--- src/rtl/seg14_scan_decoder_if.sv ---
// Display bus between a 14-segment scan driver (master) and its receivers (slave):
// one-hot digit select plus the segment pattern of the selected digit.
interface seg14_scan_decoder_if #(
    parameter int DIGITS = 12,
    parameter int SEG_W  = 14
);
    logic [DIGITS-1:0] sel;
    logic [SEG_W-1:0]  segm;

    modport master (output sel, output segm);
    modport slave  (input  sel, input  segm);
endinterface

--- src/rtl/seg14_scan_decoder.sv ---
// Loopback monitor for the 12-digit 14-segment scan bus: validates scan order, decodes
// patterns to ASCII and commits whole frames. `define SEG_ERR_CNT_EN adds err_count.
module seg14_scan_decoder #(
    parameter int DIGITS = 12,
    parameter int SEG_W  = 14
) (
    input  logic                 clk,
    input  logic                 rst_n,
    seg14_scan_decoder_if.slave  bus,
    input  logic [3:0]           rd_addr,
    output logic [7:0]           rd_data,
    output logic                 frame_done,
    output logic                 frame_valid,
    output logic                 frame_stable,
    output logic                 sel_err
`ifdef SEG_ERR_CNT_EN
    ,
    output logic [7:0]           err_count
`endif
);

    localparam logic [7:0] SPACE = 8'h20;

    typedef enum logic [1:0] {SYNC, CAPT, COMMIT} state_t;

    function automatic logic [7:0] decode_char(input logic [SEG_W-1:0] p);
        case (p)
            14'b11101111000000: return 8'h41; // A
            14'b11110001010010: return 8'h42; // B
            14'b10011100000000: return 8'h43; // C
            14'b11110000010010: return 8'h44; // D
            14'b10011110000000: return 8'h45; // E
            14'b10001110000000: return 8'h46; // F
            14'b10111101000000: return 8'h47; // G
            14'b01101111000000: return 8'h48; // H
            14'b00011100000000: return 8'h4C; // L
            14'b01101100100100: return 8'h4E; // N
            14'b11111100000000: return 8'h4F; // O
            14'b11001111000000: return 8'h50; // P
            14'b10110111000000: return 8'h53; // S
            14'b10000000010010: return 8'h54; // T
            14'b01111100000000: return 8'h55; // U
            14'b00000000000000: return SPACE;
            default:            return 8'h3F; // ?
        endcase
    endfunction

    state_t              state_q, state_d;
    logic [DIGITS-1:0]   sel_q, sel_d;
    logic [SEG_W-1:0]    segm_q, segm_d;
    logic [3:0]          expect_q, expect_d;
    logic [3:0]          last_idx_q, last_idx_d;
    logic [7:0]          shadow_q [DIGITS];
    logic [7:0]          shadow_d [DIGITS];
    logic [7:0]          committed_q [DIGITS];
    logic [7:0]          committed_d [DIGITS];
    logic [7:0]          rd_data_q, rd_data_d;
    logic                frame_done_q, frame_done_d;
    logic                frame_valid_q, frame_valid_d;
    logic                frame_stable_q, frame_stable_d;
    logic                sel_err_q, sel_err_d;

    logic [3:0]          idx;
    logic [3:0]          ones;
    logic                sel_ok;
    logic                is_first;
    logic [7:0]          char_now;
    logic                same_frame;
    logic                start_frame;
    logic                write_idx;
    logic                bad_sample;

    // Index of the registered select; a zero or multi-hot select is rejected via ones.
    always_comb begin
        idx  = '0;
        ones = '0;
        for (int i = 0; i < DIGITS; i++) begin
            if (sel_q[i]) begin
                idx  = 4'(i);
                ones = ones + 4'd1;
            end
        end
        sel_ok     = (ones == 4'd1);
        is_first   = (sel_q == DIGITS'(1));
        char_now   = decode_char(segm_q);
        same_frame = 1'b1;
        for (int i = 0; i < DIGITS; i++) begin
            if (shadow_q[i] != committed_q[i]) same_frame = 1'b0;
        end
    end

    always_comb begin
        // NOTE: every signal gets its hold value first, so no path through this block can infer a latch.
        sel_d          = bus.sel;
        segm_d         = bus.segm;
        state_d        = state_q;
        expect_d       = expect_q;
        last_idx_d     = last_idx_q;
        shadow_d       = shadow_q;
        committed_d    = committed_q;
        frame_done_d   = 1'b0;
        frame_valid_d  = frame_valid_q;
        frame_stable_d = frame_stable_q;
        sel_err_d      = 1'b0;
        start_frame    = 1'b0;
        write_idx      = 1'b0;
        bad_sample     = 1'b0;

        unique case (state_q)
            SYNC: start_frame = is_first;
            CAPT: begin
                if (!sel_ok) begin
                    bad_sample = 1'b1;
                end else if (idx == last_idx_q) begin
                    write_idx = 1'b1;
                end else if (idx == expect_q) begin
                    write_idx  = 1'b1;
                    expect_d   = expect_q + 4'd1;
                    last_idx_d = idx;
                    if (idx == 4'(DIGITS - 1)) state_d = COMMIT;
                end else begin
                    bad_sample = 1'b1;
                end
            end
            COMMIT: begin
                committed_d    = shadow_q;
                frame_done_d   = 1'b1;
                frame_valid_d  = 1'b1;
                frame_stable_d = same_frame && frame_valid_q;
                state_d        = SYNC;
                start_frame    = is_first;
            end
            default: state_d = SYNC;
        endcase

        if (bad_sample) begin
            sel_err_d = 1'b1;
            state_d   = SYNC;
            for (int i = 0; i < DIGITS; i++) shadow_d[i] = SPACE;
            start_frame = is_first;
        end

        if (write_idx) begin
            for (int i = 0; i < DIGITS; i++) begin
                if (idx == 4'(i)) shadow_d[i] = char_now;
            end
        end

        // A select of bit 0 always opens a frame, also right after a commit or a rejected sample.
        if (start_frame) begin
            shadow_d[0] = char_now;
            expect_d    = 4'd1;
            last_idx_d  = 4'd0;
            state_d     = (DIGITS == 1) ? COMMIT : CAPT;
        end

        rd_data_d = 8'h00;
        for (int i = 0; i < DIGITS; i++) begin
            if (rd_addr == 4'(i)) rd_data_d = committed_q[i];
        end
    end

    // NOTE: state uses non-blocking assignments so every flop samples pre-edge values.
    always_ff @(posedge clk or negedge rst_n) begin
        if (!rst_n) begin
            state_q        <= SYNC;
            sel_q          <= '0;
            segm_q         <= '0;
            expect_q       <= '0;
            last_idx_q     <= '0;
            rd_data_q      <= 8'h00;
            frame_done_q   <= 1'b0;
            frame_valid_q  <= 1'b0;
            frame_stable_q <= 1'b0;
            sel_err_q      <= 1'b0;
            // NOTE: both buffers are small register arrays and must read back as spaces after reset, so they are reset here.
            for (int i = 0; i < DIGITS; i++) begin
                shadow_q[i]    <= SPACE;
                committed_q[i] <= SPACE;
            end
        end else begin
            state_q        <= state_d;
            sel_q          <= sel_d;
            segm_q         <= segm_d;
            expect_q       <= expect_d;
            last_idx_q     <= last_idx_d;
            rd_data_q      <= rd_data_d;
            frame_done_q   <= frame_done_d;
            frame_valid_q  <= frame_valid_d;
            frame_stable_q <= frame_stable_d;
            sel_err_q      <= sel_err_d;
            shadow_q       <= shadow_d;
            committed_q    <= committed_d;
        end
    end

    assign rd_data      = rd_data_q;
    assign frame_done   = frame_done_q;
    assign frame_valid  = frame_valid_q;
    assign frame_stable = frame_stable_q;
    assign sel_err      = sel_err_q;

`ifdef SEG_ERR_CNT_EN
    logic [7:0] err_count_q, err_count_d;

    always_comb begin
        err_count_d = err_count_q;
        if (sel_err_d && (err_count_q != 8'hFF)) err_count_d = err_count_q + 8'd1;
    end

    always_ff @(posedge clk or negedge rst_n) begin
        if (!rst_n) err_count_q <= 8'h00;
        else        err_count_q <= err_count_d;
    end

    assign err_count = err_count_q;
`endif

endmodule

--- src/flat_wrapper.sv ---
// flat-port wrapper written by rule: the top's interface ports become plain ports
module seg14_scan_decoder_flat 
#(
    parameter int DIGITS = 12,
    parameter int SEG_W  = 14
)
  (clk, rst_n, rd_addr, rd_data, frame_done, frame_valid, frame_stable, sel_err, bus_sel, bus_segm);
  seg14_scan_decoder_if #(.DIGITS(DIGITS), .SEG_W(SEG_W)) bus_i ();
  input  logic clk;
  input  logic rst_n;
  input  logic [3:0] rd_addr;
  output logic [7:0] rd_data;
  output logic frame_done;
  output logic frame_valid;
  output logic frame_stable;
  output logic sel_err;
  input wire logic [$bits(bus_i.sel)-1:0] bus_sel;
  input wire logic [$bits(bus_i.segm)-1:0] bus_segm;
  assign bus_i.sel = bus_sel;
  assign bus_i.segm = bus_segm;
  seg14_scan_decoder #(.DIGITS(DIGITS), .SEG_W(SEG_W)) u_core (.clk(clk), .rst_n(rst_n), .bus(bus_i), .rd_addr(rd_addr), .rd_data(rd_data), .frame_done(frame_done), .frame_valid(frame_valid), .frame_stable(frame_stable), .sel_err(sel_err));
endmodule
--- config.mk ---
export PLATFORM = ihp-sg13g2
export DESIGN_NAME = seg14_scan_decoder_flat
export DESIGN_NICKNAME = d
export VERILOG_FILES = /design/src/rtl/seg14_scan_decoder_if.sv /design/src/rtl/seg14_scan_decoder.sv /design/src/flat_wrapper.sv
export SDC_FILE = /design/constraint.sdc
export NUM_CORES = 1
export LEC_CHECK = 0
export ABC_AREA = 1
export BUFFER_PORTS_ARGS = -buffer_cell sg13g2_buf_2
export CORE_MARGIN = 20
export CORE_UTILIZATION = 45
export DETAILED_ROUTE_END_ITERATION = 7
export SLEW_MARGIN = 15
export SYNTH_ARGS = -nofsm -noshare
export SYNTH_HDL_FRONTEND = slang
export SYNTH_SLANG_ARGS = --single-unit
export TNS_END_PERCENT = 10
--- constraint.sdc ---
create_clock -name clk -period 4.8 [get_ports clk]
set_input_delay 0 -clock clk [delete_from_list [all_inputs] [get_ports clk]]
set_output_delay 0 -clock clk [all_outputs]
set_load 0.005 [all_outputs]
--- ihp-sg13g2_excerpts/config.mk ---
# From ihp-sg13g2/config.mk (excerpt)
# The design's config.mk overrides what is set with ?=.
export DONT_USE_CELLS += \
sg13g2_lgcp_1 \
sg13g2_sighold \
sg13g2_slgcp_1 \
sg13g2_dfrbp_2
export CORE_MARGIN ?= 17.5
export PLACE_DENSITY ?= 0.65
export MIN_ROUTING_LAYER    ?= Metal2
export MAX_ROUTING_LAYER    ?= Metal5
--- ihp-sg13g2_excerpts/tech.lef ---
# From ihp-sg13g2/lef/sg13g2_tech.lef (excerpt)
LAYER Metal1
  TYPE ROUTING ;
  DIRECTION HORIZONTAL ;
  PITCH 0.42 ;
  WIDTH 0.16 ;
END Metal1
LAYER Metal2
  TYPE ROUTING ;
  DIRECTION VERTICAL ;
  PITCH 0.48 ;
  WIDTH 0.20 ;
END Metal2
LAYER Metal3
  TYPE ROUTING ;
  DIRECTION HORIZONTAL ;
  PITCH 0.42 ;
  WIDTH 0.20 ;
END Metal3
LAYER Metal4
  TYPE ROUTING ;
  DIRECTION VERTICAL ;
  PITCH 0.48 ;
  WIDTH 0.20 ;
END Metal4
LAYER Metal5
  TYPE ROUTING ;
  DIRECTION HORIZONTAL ;
  PITCH 0.42 ;
  WIDTH 0.20 ;
END Metal5
# From ihp-sg13g2/lef/sg13g2_stdcell.lef (excerpt)
SITE CoreSite
  CLASS CORE ;
  SIZE 0.48 BY 3.78 ;
END CoreSite
--- ihp-sg13g2_excerpts/setRC.tcl ---
# From ihp-sg13g2/setRC.tcl (excerpt)
# Resistance in kohm and capacitance in pF, per um of wire. Final timing uses extracted values instead.
set_layer_rc -layer Metal2 -resistance 2.53519E-03 -capacitance 1.69121E-04
set_layer_rc -layer Metal3 -resistance 1.54329E-03 -capacitance 1.82832E-04
set_layer_rc -layer Metal4 -resistance 6.31424E-04 -capacitance 1.66454E-04
set_layer_rc -layer Metal5 -resistance 6.84051E-04 -capacitance 8.57431E-05
set_wire_rc -signal -resistance 2.07259E-03 -capacitance 1.73072E-04
set_wire_rc -clock -resistance 2.48603E-03 -capacitance 1.44812E-04
--- ihp-sg13g2_excerpts/cells.lib ---
/* Parts of the Liberty data used for synthesis and timing (excerpt, values as in the source). It
   holds, for a selection of cell families, the type with the most instances after synthesis. It
   also covers part of the worst setup path after layout. Delay tables are given for some arcs of
   that path, cut to the rows and columns near its slews and loads. Where several tables fit an
   arc's edges, the slowest sets its delay; tables that set no delay on this path are left out.
   Everything else is left out. */
/* ihp-sg13g2/lib/sg13g2_stdcell_typ_1p20V_25C.lib */
library (sg13g2_stdcell_typ_1p20V_25C) {
  delay_model : table_lookup;
  capacitive_load_unit (1,pf);
  leakage_power_unit : "1pW";
  time_unit : "1ns";
  voltage_unit : "1V";
  nom_temperature : 25;
  nom_voltage : 1.2;
  operating_conditions (sg13g2_stdcell_typ_1p20V_25C) {
    process : 1;
    temperature : 25;
    voltage : 1.2;
  }
  lu_table_template (TIMING_DELAY_7x7ds1) {
    variable_1 : input_net_transition;
    variable_2 : total_output_net_capacitance;
  }
  cell (sg13g2_dfrbpq_1) {
    area : 48.9888;
    cell_leakage_power : 510.516;
    pin (Q) {
      direction : "output";
      function : "IQ";
    }
    pin (CLK) {
      direction : "input";
      capacitance : 0.00276968;
    }
    pin (D) {
      direction : "input";
      capacitance : 0.00141962;
    }
    pin (RESET_B) {
      direction : "input";
      capacitance : 0.00508666;
    }
    ff (IQ,IQN) {
      clear : "RESET_B'";
      clocked_on : "CLK";
      next_state : "D";
    }
  }
  cell (sg13g2_inv_1) {
    area : 5.4432;
    cell_leakage_power : 63.0032;
    pin (Y) {
      direction : "output";
      function : "!(A)";
    }
    pin (A) {
      direction : "input";
      capacitance : 0.00286745;
    }
  }
  cell (sg13g2_nand2_1) {
    area : 7.2576;
    cell_leakage_power : 81.2456;
    pin (Y) {
      direction : "output";
      function : "!(A*B)";
    }
    pin (A) {
      direction : "input";
      capacitance : 0.00288593;
    }
    pin (B) {
      direction : "input";
      capacitance : 0.00297812;
    }
  }
  cell (sg13g2_nand3_1) {
    area : 9.072;
    pin (Y) {
      direction : "output";
      function : "!(A*B*C)";
      timing () {
        related_pin : "C";
        timing_sense : negative_unate;
        timing_type : combinational;
        cell_fall (TIMING_DELAY_7x7ds1) {
          index_1 ("0.0966, 0.174");
          index_2 ("0.001, 0.0234");
          values ( \
            "0.0828929, 0.223763", \
            "0.099889, 0.250183" \
          );
        }
      }
    }
    pin (A) {
      direction : "input";
      capacitance : 0.00287977;
    }
    pin (B) {
      direction : "input";
      capacitance : 0.00300949;
    }
    pin (C) {
      direction : "input";
      capacitance : 0.00297917;
    }
  }
  cell (sg13g2_nor2_2) {
    area : 10.8864;
    pin (Y) {
      direction : "output";
      function : "!(A+B)";
      timing () {
        related_pin : "A";
        timing_sense : negative_unate;
        timing_type : combinational;
        cell_rise (TIMING_DELAY_7x7ds1) {
          index_1 ("0.0186, 0.0966, 0.174");
          index_2 ("0.001, 0.0234");
          values ( \
            "0.0393946, 0.106203", \
            "0.0627281, 0.136898", \
            "0.0745904, 0.16073" \
          );
        }
      }
    }
    pin (A) {
      direction : "input";
      capacitance : 0.00580332;
    }
    pin (B) {
      direction : "input";
      capacitance : 0.00560432;
    }
  }
  cell (sg13g2_o21ai_1) {
    area : 9.072;
    cell_leakage_power : 126.64;
    pin (Y) {
      direction : "output";
      function : "!((A1+A2)*B1)";
      timing () {
        related_pin : "B1";
        timing_sense : negative_unate;
        timing_type : combinational;
        when : "(!A1 * A2)";
        cell_rise (TIMING_DELAY_7x7ds1) {
          index_1 ("0.0186, 0.0966");
          index_2 ("0.001, 0.0234");
          values ( \
            "0.0262113, 0.103863", \
            "0.049992, 0.147256" \
          );
        }
      }
    }
    pin (A1) {
      direction : "input";
      capacitance : 0.00337155;
    }
    pin (A2) {
      direction : "input";
      capacitance : 0.0033406;
    }
    pin (B1) {
      direction : "input";
      capacitance : 0.00320963;
    }
  }
  cell (sg13g2_xnor2_1) {
    area : 14.5152;
    pin (Y) {
      direction : "output";
      function : "!(A^B)";
      timing () {
        related_pin : "B";
        timing_sense : non_unate;
        timing_type : combinational;
        cell_rise (TIMING_DELAY_7x7ds1) {
          index_1 ("0.0186, 0.0966, 0.174");
          index_2 ("0.001, 0.0234, 0.039, 0.0648");
          values ( \
            "0.04714, 0.18021, 0.270233, 0.418857", \
            "0.0754391, 0.216223, 0.306536, 0.455278", \
            "0.0931871, 0.250497, 0.341779, 0.490536" \
          );
        }
      }
    }
    pin (A) {
      direction : "input";
      capacitance : 0.00562179;
    }
    pin (B) {
      direction : "input";
      capacitance : 0.00508831;
    }
  }
}
# The excerpt's cells in the synthesized netlist
[synth_cell_usage] cell="nand2_1" n=286 total_area_um2=2075.7
[synth_cell_usage] cell="dfrbpq_1" n=240 total_area_um2=11757.3
[synth_cell_usage] cell="inv_1" n=185 total_area_um2=1007.0
[synth_cell_usage] cell="o21ai_1" n=154 total_area_um2=1397.1
[synth_cell_usage] cell="nand3_1" n=75 total_area_um2=680.4
[synth_cell_usage] cell="nor2_2" n=10 total_area_um2=108.9
[synth_cell_usage] cell="xnor2_1" n=9 total_area_um2=130.6
[synth_cell_usage] cell="types not in the excerpt (25)" n=416 total_area_um2=4352.3
[synth_cell_usage] cell="all cells" n=1375 total_area_um2=21509.3

# Worst setup path after layout, arc by arc
# Loads are pin plus wire capacitance. Wire resistance can move a delay away from a plain table lookup.
[layout_launch] kind="reg-to-reg" launch_clk_at_ns=0.2956
[layout_arcs] cell="dfrbpq_1" arc="CLK->Q" edges="rise->rise" wire_delay_in_ns=0.0000 in_slew_ns=0.0244 load_pF=0.0227 arc_delay_ns=0.2223
[layout_arcs] cell="xor2_1" arc="B->X" edges="rise->rise" wire_delay_in_ns=0.0001 in_slew_ns=0.0988 load_pF=0.0070 arc_delay_ns=0.1417
[layout_arcs] cell="nand2_2" arc="A->Y" edges="rise->fall" wire_delay_in_ns=0.0001 in_slew_ns=0.0866 load_pF=0.0141 arc_delay_ns=0.0798
[layout_arcs] cell="nand2_2" arc="A->Y" edges="fall->rise" wire_delay_in_ns=0.0002 in_slew_ns=0.0622 load_pF=0.0107 arc_delay_ns=0.0476
[layout_arcs] cell="xnor2_1" arc="B->Y" edges="rise->rise" wire_delay_in_ns=0.0001 in_slew_ns=0.0399 load_pF=0.0093 arc_delay_ns=0.1048
[layout_arcs] cell="xnor2_1" arc="B->Y" edges="rise->rise" wire_delay_in_ns=0.0001 in_slew_ns=0.1060 load_pF=0.0250 arc_delay_ns=0.2298
[layout_arcs] cell="nand3_1" arc="A->Y" edges="rise->fall" wire_delay_in_ns=0.0003 in_slew_ns=0.2300 load_pF=0.0073 arc_delay_ns=0.1441
[layout_arcs] cell="nand2_2" arc="A->Y" edges="fall->rise" wire_delay_in_ns=0.0001 in_slew_ns=0.1126 load_pF=0.0083 arc_delay_ns=0.0561
[layout_arcs] cell="nand2_1" arc="A->Y" edges="rise->fall" wire_delay_in_ns=0.0000 in_slew_ns=0.0435 load_pF=0.0066 arc_delay_ns=0.0622
[layout_arcs] cell="nor2_2" arc="A->Y" edges="fall->rise" wire_delay_in_ns=0.0000 in_slew_ns=0.0554 load_pF=0.0182 arc_delay_ns=0.1042
[layout_arcs] cell="nand2_2" arc="B->Y" edges="rise->fall" wire_delay_in_ns=0.0001 in_slew_ns=0.0937 load_pF=0.0161 arc_delay_ns=0.0934
[layout_arcs] cell="nand2_2" arc="A->Y" edges="fall->rise" wire_delay_in_ns=0.0002 in_slew_ns=0.0641 load_pF=0.0130 arc_delay_ns=0.0523
[layout_arcs] cell="buf_1" arc="A->X" edges="rise->rise" wire_delay_in_ns=0.0001 in_slew_ns=0.0501 load_pF=0.0343 arc_delay_ns=0.1590
[layout_arcs] cell="buf_1" arc="A->X" edges="rise->rise" wire_delay_in_ns=0.0006 in_slew_ns=0.1452 load_pF=0.0306 arc_delay_ns=0.1828
[layout_arcs] cell="buf_1" arc="A->X" edges="rise->rise" wire_delay_in_ns=0.0004 in_slew_ns=0.1310 load_pF=0.0382 arc_delay_ns=0.1998
[layout_arcs] cell="buf_1" arc="A->X" edges="rise->rise" wire_delay_in_ns=0.0009 in_slew_ns=0.1613 load_pF=0.0339 arc_delay_ns=0.1961
[layout_arcs] cell="buf_1" arc="A->X" edges="rise->rise" wire_delay_in_ns=0.0003 in_slew_ns=0.1441 load_pF=0.0242 arc_delay_ns=0.1648
[layout_arcs] cell="nand3_1" arc="C->Y" edges="rise->fall" wire_delay_in_ns=0.0001 in_slew_ns=0.1055 load_pF=0.0044 arc_delay_ns=0.1062
[layout_arcs] cell="o21ai_1" arc="B1->Y" edges="fall->rise" wire_delay_in_ns=0.0000 in_slew_ns=0.0862 load_pF=0.0036 arc_delay_ns=0.0577
[layout_path_end] t_arrival_ns=2.7038 required_ns=4.9659 path_slack_ns=2.2621

==> qor.txt <==
outcome -> completed
Final HPWL DP -> 38.4 mm
pin count of the biggest net entering global routing -> 9
hold crit path type -> input pin to flop
syn avg cell area -> 15.6 um2
CP max-delay cell -> xnor2_1
commonest non-fill, non-tap cell in the layout -> nand2_1
antenna violations before repair -> 0
simple-gate portion of the synthesized area -> 23.5%
dpl ws -> 2310 ps
Clk pwr share -> 37.5%
routed wire length -> 48.1 mm
kind of critical path -> flop to flop
Sw Share -> 14.5%
All-Layer GR Usage -> 9.51%
max_cap viols -> 0
layout cell share with drive strength beyond 1 -> 8.44%
Max Slew Vio Count -> 0
Worst Path Required -> 4970 ps
H-tree Lvls -> 3
Primary FF master, synth -> dfrbpq_1
IO Pins -> 44
sequential fraction of design power -> 60.3%
Metal2 WL -> 22.8 mm
Compound-Gate Fraction of Synth Area -> 11.3%
FF-to-FF End -> u_core.shadow_q[12]
Final min period -> 2540 ps
PwrDens -> 187 nW/um2
PortBufs -> 43
vias -> 10.1k
worst path cell trace -> xor2_1, nand2_2, nand2_2, xnor2_1, xnor2_1, nand3_1, nand2_2, nand2_1, nor2_2, nand2_2, nand2_2, buf_1, buf_1, buf_1, buf_1, buf_1, nand3_1, o21ai_1
combinational family with the most area after synthesis -> simple AND/OR/NAND/NOR gates
first-pass GRT wire length -> 71.9 mm
Post-CTS Setup Repair Bufs -> 0
Clock Root Buffer -> buf_8
synth-to-layout area growth -> 12.2%
Die Y-Extent -> 259 um
CP Max Fanout -> 8
gpl congestion -> 0.545
Yosys warnings -> 1
Worst-Skew Late Latency -> 310 ps
max-fanout violation count -> 0
mux contribution to synthesized area -> 1.27%
GR Layer Usage Metal4 -> 0.470%
crit path DAT -> 2700 ps
Die Wd -> 259 um
total net switching power -> 0.656 mW
period utilization -> 52.9%
crit-path max cell delay -> 230 ps
Sinks on Clock Net -> 240
first-pass iteration count of the detailed router -> 4
diode count -> 0
Initial DRC Count -> 566
measured slew at the worst slew-check pin -> 524 ps
most frequent cells in the layout -> nand2_1, dfrbpq_1, inv_1
startpoint types -> flop
area fraction of the dominant cell type after synthesis -> 54.7%
post-synthesis cell type count -> 32
Starting Density -> 45.7%
Pleak -> 1560 nW
vias in the first global route -> 9866
FP Rows -> 57
Comb power frac -> 2.2%
die area -> 66900 um2
synthesized area -> 21500 um2
Worst Hold Depth -> 2
Int Power -> 3.85 mW
Seq/Total Area, Yosys -> 54.7%
final setup TNS -> 0 ps
syn nets -> 1407
flops & latches, synth -> 240
Hold EP -> u_core.segm_q[9]
Final ANT Viol Nets -> 0
Worst Skew -> 14.5 ps
Area contributors post-synth -> dfrbpq_1, nand2_1, o21ai_1, inv_1, nand3_1
worst r2r path cells -> 18
NumNets Final -> 1561
WL Metal4 -> 2.61 mm
drc violations -> 0
xor and xnor area share after synthesis -> 1.96%
WL per Instance -> 31.4 um
crit path capture type -> flop
Synth area leader -> dfrbpq_1
Achievable Freq -> 394 MHz
setup ws final -> 2260 ps
vias per cell -> 6.61
CTS tree -> built
Metal2 Resource Use GR -> 22.0%
final count of negative-setup-slack endpoints -> 0
GRT busiest layer -> Metal2
Reg2Reg Setup Slack -> 2260 ps
Hold Vio Cnt, Final -> 0
relative slew slack -> 79.1%
Metal3 WL post-DR -> 22.4 mm
RSZ-0062 raised after global routing -> no
Mapped Cells -> 1375
CTS Buf Count -> 39
clk buf depth -> 3
Reg2Reg Launch Point -> u_core.sel_q[1]
hold_sp -> bus_segm[9]
# Taps -> 0
fin util -> 51.3%
CORE AREA -> 47100 um2
clock slew at reported path FFs -> 20 ps
Metal3 usage -> 16.1%
Overflow after GRT -> 0
VDD IR max -> 6610 uV
-- worst max-delay path: cells and delay by family, from the launching register on --
kind                   cells  cell delay (ps)
buffers and inverters      5              900
AND/OR/NAND/NOR            9              740
XOR/XNOR                   3              470
flip-flops                 1              220
AO/OA/AOI/OAI              1               60
-- final cells by class --
type / instances / area (um2)
timing repair buffer: 164 / 1510
fill: 2666 / 22900
multi-input combinational: 895 / 8170
clock buffer: 41 / 1660
sequential: 240 / 11800
inverter: 189 / 1040
-- flip-flops by register name, indices dropped and copies added, names as in the netlist --
register and flops:
u_core.shadow_q 96, u_core.frame_valid 1, u_core.frame_done 1, u_core.sel_err 1, u_core.sel_q 12, u_core.state_q 2
u_core.frame_stable 1, u_core.expect_q 4, u_core.rd_data 8, u_core.last_idx_q 4, u_core.committed_q 96, u_core.segm_q 14
-- kinds of logic after synthesis --
kind of cell | count (synthesis)
AOI/OAI and AO/OA | 247
xor gates and xnor gates | 29
buffers and inverters | 240
DFF | 240
muxes | 15
and+or+nand+nor | 604
-- metrics by stage --
stage / area, um2 / instances / power [mW] / hold slack, ps
global placement: 22000 / 1461 / 2.83 / 90.7
global route: 24100 / 1529 / 4.60 / 112
detailed placement: 22000 / 1461 / 2.83 / 91.0
finish: 24100 / 1529 / 4.51 / 163
floorplan: 21500 / 1375 / 2.78 / 32.2
CTS: 24100 / 1529 / 4.52 / 137
-- power groups by stage --
stage / registers [mW] / logic, mW / clock network [mW]
3_3_place_gp: 2.74 / 0.0850 / 0
6_report: 2.72 / 0.100 / 1.69
4_1_cts: 2.72 / 0.0993 / 1.70
5_1_grt: 2.72 / 0.109 / 1.77
3_5_place_dp: 2.74 / 0.0861 / 0
2_1_floorplan: 2.74 / 0.0346 / 0
-- timing repair --
| action | 4_1_cts | 5_1_grt |
|---|---|---|
| hold endpoints to repair | 30 | 0 |
| hold buffers | 27 | 0 |
| resized for setup | 0 | 0 |
-- worst max path at each step --
stage	start	to	slack (ps)
4_1_cts	u_core.sel_q[1]	u_core.shadow_q[12]	2290
5_1_grt	u_core.sel_q[0]	u_core.shadow_q[51]	2030
2_1_floorplan	u_core.sel_q[1]	u_core.shadow_q[42]	3020
6_report	u_core.sel_q[1]	u_core.shadow_q[12]	2260
3_5_place_dp	u_core.sel_q[1]	u_core.shadow_q[35]	2310
3_3_place_gp	u_core.sel_q[1]	u_core.shadow_q[9]	2370
-- cell usage after synthesis, types with 10 or more instances --
cell type and instances:
a21oi_1 20, a221oi_1 12, a22oi_1 59, buf_1 31, dfrbpq_1 240, inv_1 185, mux2_1 15, nand2_1 286
nand2_2 23, nand2b_1 19, nand3_1 75, nand4_1 35, nor2_1 77, nor2_2 10, nor2b_1 14, nor3_1 23
nor4_1 23, o21ai_1 154, xor2_1 20
-- per-layer routing --
layer | part of all wire [%] | vias to the layer above
Metal1 | - | 5053
Metal3 | 47 | 356
Metal4 | 5.4 | 20
Metal5 | 0.45 | -
Metal2 | 47 | 4673
Power figures use the tool's default switching activity.
